## src/rtl/sram_arbiter_pkg.sv

```systemverilog
// rtl/sram_arbiter_pkg.sv - shared types and widths for the SRAM arbiter
package sram_arbiter_pkg;

  localparam int SRAM_ADDR_WIDTH = 20;
  localparam int SRAM_DATA_WIDTH = 32;

  typedef enum logic [2:0] {
    IDLE,
    RD_ADDR,
    RD_LATCH,
    WR_SETUP,
    WR_PULSE,
    WR_HOLD
  } SramArbState_t;

  typedef struct packed {
    logic [SRAM_ADDR_WIDTH-1:0]   address;
    logic [SRAM_DATA_WIDTH-1:0]   wdata;
    logic [SRAM_DATA_WIDTH/8-1:0] be;
    logic                         req;
  } SramPortReq_t;

  // Arbitration happens while idle and in the final cycle of every access.
  function automatic logic isArbPoint(SramArbState_t s);
    return (s == IDLE) || (s == RD_LATCH) || (s == WR_HOLD);
  endfunction

endpackage

```

## src/rtl/sram_arb_fairness.sv

```systemverilog
// rtl/sram_arb_fairness.sv - scan-out priority grant with a bounded VGA burst so the renderer
// always makes progress
module sram_arb_fairness #(
  parameter int MAX_VGA_BURST = 4
) (
  input  logic clk,
  input  logic rst,
  input  logic vga_req,
  input  logic rnd_req,
  input  logic arb_point,
  output logic grant_vga,
  output logic grant_rnd
);

  logic [3:0] burstCnt;
  logic       burstFull;

  assign burstFull = (burstCnt >= 4'(MAX_VGA_BURST));

  always_comb begin
    grant_vga = 1'b0;
    grant_rnd = 1'b0;
    if (arb_point) begin
      if (vga_req && !(rnd_req && burstFull)) grant_vga = 1'b1;
      else if (rnd_req)                       grant_rnd = 1'b1;
    end
  end

  // Only VGA grants that make the renderer wait count toward the burst.
  always_ff @(posedge clk or negedge rst) begin
    if (!rst)                       burstCnt <= '0;
    else if (grant_vga && rnd_req)  burstCnt <= burstCnt + 4'd1;
    else if (grant_vga || grant_rnd) burstCnt <= '0;
  end

endmodule

```

## src/rtl/sram_arbiter.sv

```systemverilog
// rtl/sram_arbiter.sv - shares one async SRAM between VGA scan-out reads and renderer writes.
// Defining SRAM_ARBITER_STATS_EN adds access counters and a worst-case renderer stall register.
module sram_arbiter
  import sram_arbiter_pkg::*;
#(
  parameter int ADDR_W        = SRAM_ADDR_WIDTH,
  parameter int DATA_W        = SRAM_DATA_WIDTH,
  parameter int MAX_VGA_BURST = 4
) (
  input  logic                  clk,
  input  logic                  rst,
  input  logic                  vga_req,
  input  logic [ADDR_W-1:0]     vga_addr,
  output logic [DATA_W-1:0]     vga_rdata,
  output logic                  vga_done,
  input  logic                  rnd_req,
  input  logic [ADDR_W-1:0]     rnd_addr,
  input  logic [DATA_W-1:0]     rnd_wdata,
  input  logic [DATA_W/8-1:0]   rnd_be,
  output logic                  rnd_done,
  output logic [ADDR_W-1:0]     sram_addr,
  output logic [DATA_W-1:0]     sram_dq_o,
  output logic                  sram_dq_oe,
  input  logic [DATA_W-1:0]     sram_dq_i,
  output logic                  sram_ce_n,
  output logic                  sram_oe_n,
  output logic                  sram_we_n,
  output logic [DATA_W/8-1:0]   sram_be_n
`ifdef SRAM_ARBITER_STATS_EN
  ,
  input  logic                  stat_clr,
  output logic [31:0]           stat_vga_cnt,
  output logic [31:0]           stat_rnd_cnt,
  output logic [7:0]            stat_stall_max
`endif
);

  SramArbState_t state, nextState;
  logic          arbPoint, grantVga, grantRnd;

  assign arbPoint = isArbPoint(state);

  sram_arb_fairness #(.MAX_VGA_BURST(MAX_VGA_BURST)) u_fairness (
    .clk       (clk),
    .rst       (rst),
    .vga_req   (vga_req),
    .rnd_req   (rnd_req),
    .arb_point (arbPoint),
    .grant_vga (grantVga),
    .grant_rnd (grantRnd)
  );

  always_ff @(posedge clk or negedge rst) begin
    if (!rst) state <= IDLE;
    else      state <= nextState;
  end

  always_comb begin
    nextState = state;
    unique case (state)
      IDLE, RD_LATCH, WR_HOLD:
        nextState = grantVga ? RD_ADDR : (grantRnd ? WR_SETUP : IDLE);
      RD_ADDR:  nextState = RD_LATCH;
      WR_SETUP: nextState = WR_PULSE;
      WR_PULSE: nextState = WR_HOLD;
      default:  nextState = IDLE;
    endcase
  end

  // Pins are registered from nextState so every strobe is glitch-free and aligned to its state.
  always_ff @(posedge clk or negedge rst) begin
    if (!rst) begin
      sram_addr  <= '0;
      sram_dq_o  <= '0;
      sram_dq_oe <= 1'b0;
      sram_ce_n  <= 1'b1;
      sram_oe_n  <= 1'b1;
      sram_we_n  <= 1'b1;
      sram_be_n  <= '1;
      vga_rdata  <= '0;
      vga_done   <= 1'b0;
      rnd_done   <= 1'b0;
    end else begin
      sram_ce_n  <= (nextState == IDLE);
      sram_oe_n  <= !((nextState == RD_ADDR) || (nextState == RD_LATCH));
      sram_we_n  <= (nextState != WR_PULSE);
      sram_dq_oe <= (nextState == WR_SETUP) || (nextState == WR_PULSE) || (nextState == WR_HOLD);
      vga_done   <= (state == RD_LATCH);
      rnd_done   <= (state == WR_HOLD);
      if (state == RD_LATCH) vga_rdata <= sram_dq_i;
      if (nextState == RD_ADDR) begin
        sram_addr <= vga_addr;
        sram_be_n <= '0;
      end else if (nextState == WR_SETUP) begin
        sram_addr <= rnd_addr;
        sram_dq_o <= rnd_wdata;
        sram_be_n <= ~rnd_be;
      end else if (nextState == IDLE) begin
        sram_be_n <= '1;
      end
    end
  end

`ifdef SRAM_ARBITER_STATS_EN
  logic [7:0] rndWait;
  logic       inWrite;

  assign inWrite = (state == WR_SETUP) || (state == WR_PULSE) || (state == WR_HOLD);

  // rndWait counts renderer cycles spent waiting; it is sampled into the maximum at grant.
  always_ff @(posedge clk or negedge rst) begin
    if (!rst) begin
      rndWait        <= '0;
      stat_vga_cnt   <= '0;
      stat_rnd_cnt   <= '0;
      stat_stall_max <= '0;
    end else begin
      if (grantRnd)
        rndWait <= '0;
      else if (rnd_req && !inWrite && rndWait != 8'hFF)
        rndWait <= rndWait + 8'd1;
      if (stat_clr) begin
        stat_vga_cnt   <= '0;
        stat_rnd_cnt   <= '0;
        stat_stall_max <= '0;
      end else begin
        stat_vga_cnt <= stat_vga_cnt + {31'd0, vga_done};
        stat_rnd_cnt <= stat_rnd_cnt + {31'd0, rnd_done};
        if (grantRnd && rndWait > stat_stall_max) stat_stall_max <= rndWait;
      end
    end
  end
`endif

endmodule
```

## config.mk

```make
export PLATFORM = ihp-sg13g2
export DESIGN_NAME = sram_arbiter
export DESIGN_NICKNAME = d
export VERILOG_FILES = /design/src/rtl/sram_arbiter_pkg.sv /design/src/rtl/sram_arb_fairness.sv /design/src/rtl/sram_arbiter.sv
export SDC_FILE = /design/constraint.sdc
export NUM_CORES = 1
export LEC_CHECK = 0
export BUFFER_PORTS_ARGS = -buffer_cell sg13g2_buf_2
export CORE_ASPECT_RATIO = 0.75
export CORE_MARGIN = 22
export CORE_UTILIZATION = 40
export CTS_CLUSTER_SIZE = 6
export DETAILED_ROUTE_END_ITERATION = 10
export PLACE_DENSITY = 0.75
export SLEW_MARGIN = 20
export SYNTH_ARGS = -nofsm -noshare
export SYNTH_HDL_FRONTEND = slang
export SYNTH_SLANG_ARGS = --single-unit
```

## constraint.sdc

```tcl
create_clock -name clk -period 2.8 [get_ports clk]
set_input_delay 0.42 -clock clk [delete_from_list [all_inputs] [get_ports clk]]
set_output_delay 0.42 -clock clk [all_outputs]
set_load 0.03 [all_outputs]
```

==> results.sh, run 1 <==
export IMPL_status="finished, violations left"
export IMPL_violations="max-fanout violations"
export IMPL_synthFlopType="dfrbpq_1"
export IMPL_synth_compound_area_frac=0.0788
export IMPL_cp_max_fo=8
export IMPL_wl_per_cell_um=31.1
export IMPL_synth_commonest_cells="dfrbpq_1, mux2_1, inv_1"
export IMPL_yosysMostFrequentCell="dfrbpq_1"
export IMPL_path_common_cell="buf_1"
export IMPL_antenna_found_initial=0
export IMPL_timing_max_cap_violations=0
export IMPL_gr_usage_metal2=0.172
export IMPL_cts_sinks=100
export IMPL_hold_path_depth=3
export IMPL_hp_class="primary input to register"
export IMPL_io_pin_count=206
export IMPL_crit_slowest_cell="a221oi_1"
export IMPL_max_slew_worst_pin_slew_ns=0.344
export IMPL_start_util=0.408
export IMPL_ys_top_cells_by_area="dfrbpq_1, mux2_1, a22oi_1"
export IMPL_clock_skew_ns=0.0202
export IMPL_period_needed_ns=1.76
export IMPL_cts_tree="done"
export IMPL_track_usage=0.0715
export IMPL_drc=0
export IMPL_grt_pass1_vias=3495
export IMPL_synth_nets=428
export IMPL_regArea_um2=4900
export IMPL_rows=31
export IMPL_maxSlewHeadroom=0.863
export IMPL_synth_top_area_frac=0.647
export IMPL_use_metal3=0.119
export IMPL_min_period_over_period=0.627
export IMPL_irDropWorstVdd_mv=9.88
export IMPL_endpoint_kind="register"
export IMPL_cts_resized_gates=0
export IMPL_yosys_area_share_xor_xnor=0.00192
export IMPL_die_w_um=203
export IMPL_diodes=0
export IMPL_area_delta_synth_final_pct=34.8
export IMPL_arrival_ns=1.94
export IMPL_grt_overflow_total=0
export IMPL_clk_latency_ns=0.30
export IMPL_synth_comb_area_leader="multiplexers"
export IMPL_yosysTopAreaCell="dfrbpq_1"
export IMPL_busiest_layer="Metal2"
export IMPL_powerDensity_nw_per_um2=637
export IMPL_vias_per_cell=5.53
export IMPL_multiInputGateArea_um2=2140
export IMPL_dp_hpwl_um=14600
export IMPL_clockBufferDepth=2
export IMPL_fin_nets=674
export IMPL_vias=3161
export IMPL_worstPathRequired_ns=2.98
export IMPL_p_leak_nw=601
export IMPL_setup_viol=0
export IMPL_r2r_cells=6
export IMPL_rsz0062_at_grt="no"
export IMPL_drt_iter0_drc=111
export IMPL_cts_hold_buffers=0
export IMPL_htree_levels=4
export IMPL_synth_distinct_cells=22
export IMPL_grt_pass1_wl_um=26000
export IMPL_crit_chain="nand3b_1 -> a221oi_1 -> buf_1 -> buf_1 -> buf_1 -> mux2_1"
export IMPL_clock_root_buffer="buf_8"
export IMPL_dieHeight_um=163
export IMPL_seq_area_frac_synth=0.647
export IMPL_slew_violations=0
export IMPL_max_stage_delay_ns=0.35
export IMPL_yosys_warnings=1
export IMPL_fillCellCount=995
export IMPL_io_buffers=205
export IMPL_nWellTaps=0
export IMPL_dr_pass1_iters=4
export IMPL_critPathKind="register to register"
export IMPL_finalSetupTns_ns=0
export IMPL_fin_area_um2=10200
export IMPL_synth_area_um2=7570
export IMPL_drive_above_1_share=0.388
export IMPL_core_um2=18600
export IMPL_cp_start_kind="register"
export IMPL_syn_area_per_cell_um2=23.9
export IMPL_netlist_instances=316
export IMPL_wl_um=17800
export IMPL_finalWeightedCongestion=0.600
export IMPL_clkTransAtPathRegs_ns=0.03
export IMPL_yosys_area_share_simple=0.0460
export IMPL_max_freq_mhz=570
export IMPL_ant_nets=0
export IMPL_grt_max_degree=17
export IMPL_finalHoldViolCount=0
export IMPL_post_cts_setup_buffers=0
export IMPL_gr_usage_metal4=0.000959
export IMPL_ys_ff_latch=100
export IMPL_synth_mux_area_fraction=0.156
export IMPL_place_area_um2=9390
export IMPL_cts_buffers=17
export IMPL_dieArea_um2=33100
export IMPL_drv_fanout=1
==> per-stage QoR <==
stage / std cells / worst slack (ns) / hold slack, ns / power [mW] / utilization
2_1_floorplan: 316 / 1.64 / 0.294 / 4.47 / -
3_3_place_gp: 543 / 1.08 / 0.288 / 5.18 / 0.506
3_5_place_dp: 543 / 1.01 / 0.292 / 5.24 / 0.506
4_1_cts: 572 / 1.04 / 0.282 / 6.56 / 0.550
5_1_grt: 572 / 0.929 / 0.239 / 6.78 / 0.550
6_report: 572 / 1.04 / 0.291 / 6.50 / 0.550
==> cells by family (layout without fill, tap and decap cells) <==
family                 count (synthesis)  after routing
flip-flops                           100            100
AND/OR/NAND/NOR                       39             39
buffers and inverters                 55            311
XOR/XNOR                               1              1
AO/OA/AOI/OAI                         56             56
multiplexers                          65             65
==> worst max-delay path: cells and delay by family, from the launching register on <==
family	cells	cell delay (ns)
AOI/OAI and AO/OA	1	0.35
buffers and inverters	3	0.63
DFF	1	0.26
muxes	1	0.21
and+or+nand+nor	1	0.21
==> power by group <==
group,internal [mW],switching [mW]
logic,0.878,1.20
clock network,0.868,0.422
registers,2.89,0.241
==> layout make-up <==
cell class | instances | area share
repair buffers | 245 | 0.211
clock buffers | 17 | 0.0734
flip-flops and latches | 100 | 0.480
inverters | 37 | 0.0197
clock inverters | 12 | 0.00640
multi-input cells | 161 | 0.210
==> registers in the layout, indices dropped and copies added, names as in the netlist <==
signal,count
rnd_done,1
sram_addr,20
sram_be_n,4
sram_ce_n,1
sram_dq_o,32
sram_dq_oe,1
sram_oe_n,1
sram_we_n,1
state,3
u_fairness.burstCnt,3
vga_done,1
vga_rdata,32
==> routing by layer <==
metal	vias up	wire, um
Metal5	-	0
Metal1	1664	-
Metal3	56	8160
Metal2	1441	9290
Metal4	0	333
==> layout by cell type, fill, tap and decap left out, types with 4 or more instances in the layout <==
| cell type | count |
|---|---|
| a221oi_1 | 6 |
| a22oi_1 | 21 |
| inv_1 | 49 |
| a21oi_1 | 20 |
| a21o_1 | 5 |
| mux2_1 | 65 |
| buf_2 | 205 |
| o21ai_1 | 4 |
| buf_16 | 16 |
| buf_1 | 40 |
| or2_1 | 4 |
| nand2b_1 | 24 |
| dfrbpq_1 | 100 |
| nor2_1 | 6 |
==> final timing paths <==
check                                         startpoint                        end  slack (ns)
worst max-delay path                  state[0]$_DFF_PN0_  sram_dq_o[11]$_DFFE_PN0P_        1.04
worst min-delay path                         vga_addr[2]   sram_addr[2]$_DFFE_PN0P_        0.29
worst max register to register        state[0]$_DFF_PN0_  sram_dq_o[11]$_DFFE_PN0P_        1.04
worst min register to register  sram_addr[8]$_DFFE_PN0P_   sram_addr[8]$_DFFE_PN0P_        0.30
max in group asynchronous                            rst  sram_dq_o[25]$_DFFE_PN0P_        1.65
min in group asynchronous                            rst  vga_rdata[23]$_DFFE_PN0P_        0.36
Note: power is estimated with default switching activity, not from simulation.
==> run 2: changes to the inputs <==
- clock period: 2.8 -> 1.8 ns (I/O delays scaled with it)
==> results.sh, run 2 (synthesis results as in run 1) <==
export IMPL_status="finished, violations left"
export IMPL_violations="max-fanout violations"
export IMPL_fin_area_um2=10300
export IMPL_fin_nets=679
export IMPL_io_pin_count=206
export IMPL_start_util=0.408
export IMPL_cp_startpoint="state[0]$_DFF_PN0_"
export IMPL_crit_slowest_cell="dfrbpq_1"
export IMPL_cts_buffers=17
export IMPL_min_period_over_period=0.837
export IMPL_fillCellCount=994
export IMPL_grt_overflow_total=0
export IMPL_hp_class="primary input to register"
export IMPL_worst_path_buf_inv=3
export IMPL_dieArea_um2=33100
export IMPL_gr_usage_metal4=0
export IMPL_htree_levels=4
export IMPL_irDropWorstVdd_mv=10.3
export IMPL_rows=31
export IMPL_layout_commonest_cell="buf_2"
export IMPL_dp_slack_ns=0.296
export IMPL_drc=0
export IMPL_grt_pass1_vias=3487
export IMPL_place_area_um2=9440
export IMPL_drv_fanout=1
export IMPL_grt_max_degree=17
export IMPL_wl_per_cell_um=31.2
export IMPL_drive_above_1_share=0.395
export IMPL_max_slew_worst_pin_slew_ns=0.335
export IMPL_slew_violations=0
export IMPL_area_delta_synth_final_pct=35.5
export IMPL_top_regs="sram_dq_o x32, vga_rdata x32, sram_addr x20"
export IMPL_vias=3177
export IMPL_clock_root_buffer="buf_8"
export IMPL_cts_sinks=100
export IMPL_arrival_ns=1.67
export IMPL_finalSetupTns_ns=0
export IMPL_setup_viol=0
export IMPL_use_metal3=0.117
export IMPL_gr_usage_metal2=0.180
export IMPL_mostFrequentLayoutCells="buf_2, dfrbpq_1, mux2_1"
export IMPL_track_usage=0.0723
export IMPL_finalPower_mw=10.1
export IMPL_cts_hold_buffers=0
export IMPL_clockBufferDepth=2
export IMPL_wl_um=18000
export IMPL_dieHeight_um=163
export IMPL_finalWeightedCongestion=0.596
export IMPL_die_w_um=203
export IMPL_max_freq_mhz=663
export IMPL_clock_skew_ns=0.0102
export IMPL_crit_family="buffers and inverters"
export IMPL_drt_iter0_drc=93
export IMPL_max_stage_delay_ns=0.26
export IMPL_cp_max_fo=8
export IMPL_cp_start_kind="register"
export IMPL_p_leak_nw=598
export IMPL_nWellTaps=0
export IMPL_clkTransAtPathRegs_ns=0.03
export IMPL_finalHoldViolCount=0
export IMPL_io_buffers=205
export IMPL_ant_nets=0
export IMPL_vias_per_cell=5.51
export IMPL_cts_tree="done"
export IMPL_dr_pass1_iters=4
export IMPL_maxSlewHeadroom=0.867
export IMPL_grt_pass1_wl_um=26200
export IMPL_route_metal4_wl_um=202
export IMPL_metal3_length_um=8110
export IMPL_clk_latency_ns=0.30
export IMPL_cts_resized_gates=0
export IMPL_dp_hpwl_um=14700
export IMPL_worst_slack_ns=0.293
export IMPL_worstPathRequired_ns=1.97
export IMPL_min_from="vga_addr[9]"
export IMPL_powerDensity_nw_per_um2=988
export IMPL_post_cts_setup_buffers=0
export IMPL_r2r_start="state[0]$_DFF_PN0_"
export IMPL_diodes=0
export IMPL_crit_chain="nand3b_1 -> a221oi_1 -> buf_1 -> buf_1 -> buf_1 -> a21oi_1 -> a22oi_1"
export IMPL_critPathKind="register to register"
export IMPL_antenna_found_initial=0
export IMPL_endpoint_kind="register"
export IMPL_fin_util=0.552
export IMPL_wl_metal2_um=9680
export IMPL_busiest_layer="Metal2"
export IMPL_rsz0062_at_grt="no"
export IMPL_core_um2=18600
export IMPL_timing_max_cap_violations=0
export IMPL_period_needed_ns=1.51
export IMPL_path_common_cell="buf_1"
## run 2: cell types whose count changed in the layout (fill, tap and decap cells not counted)
cell   change
buf_2      +6
buf_1      -1
## run 2: where the power goes
| part | internal, mW | switching, mW |
|---|---|---|
| Sequential | 4.50 | 0.370 |
| Combinational | 1.38 | 1.88 |
| Clock | 1.35 | 0.649 |
## run 2: cell type report
class,count,area [um2],share of cell area
sequential,100,4900,0.478
timing repair buffer,250,2200,0.214
multi-input combinational,161,2140,0.209
clock buffer,17,749,0.0731
inverter,37,201,0.0196
clock inverter,12,65.3,0.00637
## run 2: worst paths after layout
kind	end	slack (ns)	cells past startpoint
max	sram_addr[8]$_DFFE_PN0P_	0.29	7
min	sram_addr[9]$_DFFE_PN0P_	0.15	3
max reg2reg	sram_addr[8]$_DFFE_PN0P_	0.29	7
min reg2reg	sram_addr[1]$_DFFE_PN0P_	0.30	2
max in group asynchronous	sram_dq_o[22]$_DFFE_PN0P_	1.11	3
min in group asynchronous	sram_dq_o[1]$_DFFE_PN0P_	0.34	2
## run 2: through the flow
step	hold WS, ns	cells
3_5_place_dp	0.292	548
3_3_place_gp	0.295	548
5_1_grt	0.115	577
2_1_floorplan	0.294	316
4_1_cts	0.130	577
6_report	0.152	577
## run 2: worst register-to-register path: stages, from the launching register on
cell and delay [ns]:
dfrbpq_1 0.26, nand3b_1 0.19, a221oi_1 0.25, buf_1 0.19, buf_1 0.16, buf_1 0.17, a21oi_1 0.09, a22oi_1 0.07
## run 2: metal layers
layer / vias to the layer above / part of all wire
Metal5: - / 0
Metal4: 0 / 0.011
Metal3: 50 / 0.45
Metal2: 1457 / 0.54
Metal1: 1670 / -
==> run 3: changes to the inputs <==
- PLACE_DENSITY: 0.75 -> 0.78
- clock period: 1.8 -> 1.3 ns (I/O delays scaled with it)
==> results.sh, run 3 (synthesis results as in run 1) <==
export IMPL_arrival_ns=1.41
export IMPL_path_common_cell="buf_2"
export IMPL_io_buffers=205
export IMPL_r2r_cells=6
export IMPL_r2r_start="state[2]$_DFF_PN0_"
export IMPL_finalHoldViolCount=0
export IMPL_worstPathRequired_ns=1.48
export IMPL_crit_family="buffers and inverters"
export IMPL_cts_buffers=17
export IMPL_finalWeightedCongestion=0.612
export IMPL_io_pin_count=206
export IMPL_rows=31
export IMPL_core_um2=18600
export IMPL_grt_pass1_wl_um=26400
export IMPL_ant_nets=0
export IMPL_clk_latency_ns=0.30
export IMPL_drive_above_1_share=0.422
export IMPL_slew_violations=0
export IMPL_clock_skew_ns=0.0116
export IMPL_grt_pass1_vias=3518
export IMPL_r2r_slack_ns=0.08
export IMPL_endpoint_kind="register"
export IMPL_max_slew_worst_pin_slew_ns=0.235
export IMPL_grt_max_degree=17
export IMPL_fillCellCount=951
export IMPL_dr_pass1_iters=4
export IMPL_powerDensity_nw_per_um2=1360
export IMPL_worst_path_buf_inv=3
export IMPL_area_delta_synth_final_pct=37.0
export IMPL_dieArea_um2=33100
export IMPL_cp_start_kind="register"
export IMPL_worst_slack_ns=0.0759
export IMPL_cts_hold_buffers=0
export IMPL_cp_max_fo=8
export IMPL_maxSlewHeadroom=0.906
export IMPL_dieHeight_um=163
export IMPL_clkTransAtPathRegs_ns=0.03
export IMPL_critPathKind="register to register"
export IMPL_r2r_end="sram_dq_o[30]$_DFFE_PN0P_"
export IMPL_crit_chain="nand3b_1 -> a221oi_1 -> buf_2 -> buf_8 -> buf_2 -> mux2_1"
export IMPL_dp_hpwl_um=15100
export IMPL_hp_class="primary input to register"
export IMPL_wl_per_cell_um=31.1
export IMPL_clockBufferDepth=2
export IMPL_hold_path_depth=3
export IMPL_status="finished, violations left"
export IMPL_vias_per_cell=5.49
export IMPL_mostFrequentLayoutCells="buf_2, dfrbpq_1, mux2_1"
export IMPL_clock_root_buffer="buf_8"
export IMPL_vias=3185
export IMPL_drt_iter0_drc=112
export IMPL_timing_max_cap_violations=0
export IMPL_max_stage_delay_ns=0.21
export IMPL_wl_um=18000
export IMPL_nWellTaps=0
export IMPL_period_needed_ns=1.22
export IMPL_dp_slack_ns=0.0190
export IMPL_min_period_over_period=0.942
export IMPL_grt_overflow_total=0
export IMPL_rsz0062_at_grt="no"
export IMPL_antenna_found_initial=0
export IMPL_crit_slowest_cell="dfrbpq_2"
export IMPL_drv_fanout=1
export IMPL_finalSetupTns_ns=0
export IMPL_track_usage=0.0728
export IMPL_top_regs="sram_dq_o x32, vga_rdata x32, sram_addr x20"
export IMPL_min_from="vga_addr[11]"
export IMPL_max_freq_mhz=817
export IMPL_irDropWorstVdd_mv=15.5
export IMPL_violations="max-fanout violations"
export IMPL_setup_viol=0
export IMPL_drc=0
export IMPL_layout_commonest_cell="buf_2"
export IMPL_cts_sinks=100
export IMPL_cts_tree="done"
export IMPL_fin_nets=682
export IMPL_hold_end="sram_addr[11]$_DFFE_PN0P_"
export IMPL_diodes=0
export IMPL_htree_levels=4
export IMPL_die_w_um=203
export IMPL_p_leak_nw=599
export IMPL_start_util=0.408
## run 3: cell count changes in the layout (fill, tap and decap cells not counted), sizes merged
cell and delta:
buf +3
## run 3: timing repair
item,4_1_cts,5_1_grt
setup endpoints to repair,0,26
gates resized for setup,0,9
setup buffers,0,0
## run 3: worst register-to-register path: stages, from the launching register on
cell and delay [ns]:
dfrbpq_2 0.21, nand3b_1 0.15, a221oi_1 0.21, buf_2 0.15, buf_8 0.09, buf_2 0.13
mux2_1 0.18
## run 3: layer usage
layer | global-route usage | routed length [um] | up-vias
Metal4 | 0 | 158 | 0
Metal5 | 0 | 0 | -
Metal3 | 0.120 | 8210 | 38
Metal1 | - | - | 1687
Metal2 | 0.178 | 9660 | 1460
## run 3: metrics by stage
step	cells	area (um2)	total power, mW	utilization	hold slack (ns)
3_5_place_dp	551	9540	11.4	0.514	0.291
4_1_cts	580	10400	14.2	0.558	0.0539
6_report	580	10400	14.1	0.559	0.0766
3_3_place_gp	551	9540	11.2	0.514	0.287
5_1_grt	580	10400	14.7	0.559	0.0424
2_1_floorplan	316	7570	9.64	-	0.292
## run 3: layout make-up
cell class              instances  area [um2]  area share
flip-flops and latches        100        4900       0.473
repair buffers                253        2310       0.223
multi-input cells             161        2140       0.206
clock buffers                  17         749      0.0723
inverters                      37         201      0.0194
clock inverters                12        65.3     0.00630
## run 3: worst max-delay path by stage
| stage | from | end | depth (start not counted) | slack (ns) |
|---|---|---|---|---|
| after global placement | state[2]$_DFF_PN0_ | sram_dq_o[1]$_DFFE_PN0P_ | 5 | 0.08 |
| after global routing | state[2]$_DFF_PN0_ | sram_addr[0]$_DFFE_PN0P_ | 7 | 0.02 |
| after CTS | state[2]$_DFF_PN0_ | sram_dq_o[9]$_DFFE_PN0P_ | 5 | 0.01 |
| after floorplan | state[0]$_DFF_PN0_ | sram_dq_o[10]$_DFFE_PN0P_ | 6 | 0.18 |
| after detailed placement | state[2]$_DFF_PN0_ | sram_dq_o[5]$_DFFE_PN0P_ | 5 | 0.02 |
| final | state[2]$_DFF_PN0_ | sram_dq_o[30]$_DFFE_PN0P_ | 6 | 0.08 |
## run 3: where the power goes
part / total, mW / switching [mW] / internal (mW)
Sequential: 6.73 / 0.504 / 6.23
Clock: 2.77 / 0.897 / 1.87
Combinational: 4.59 / 2.62 / 1.97
Total: 14.1 / 4.02 / 10.1
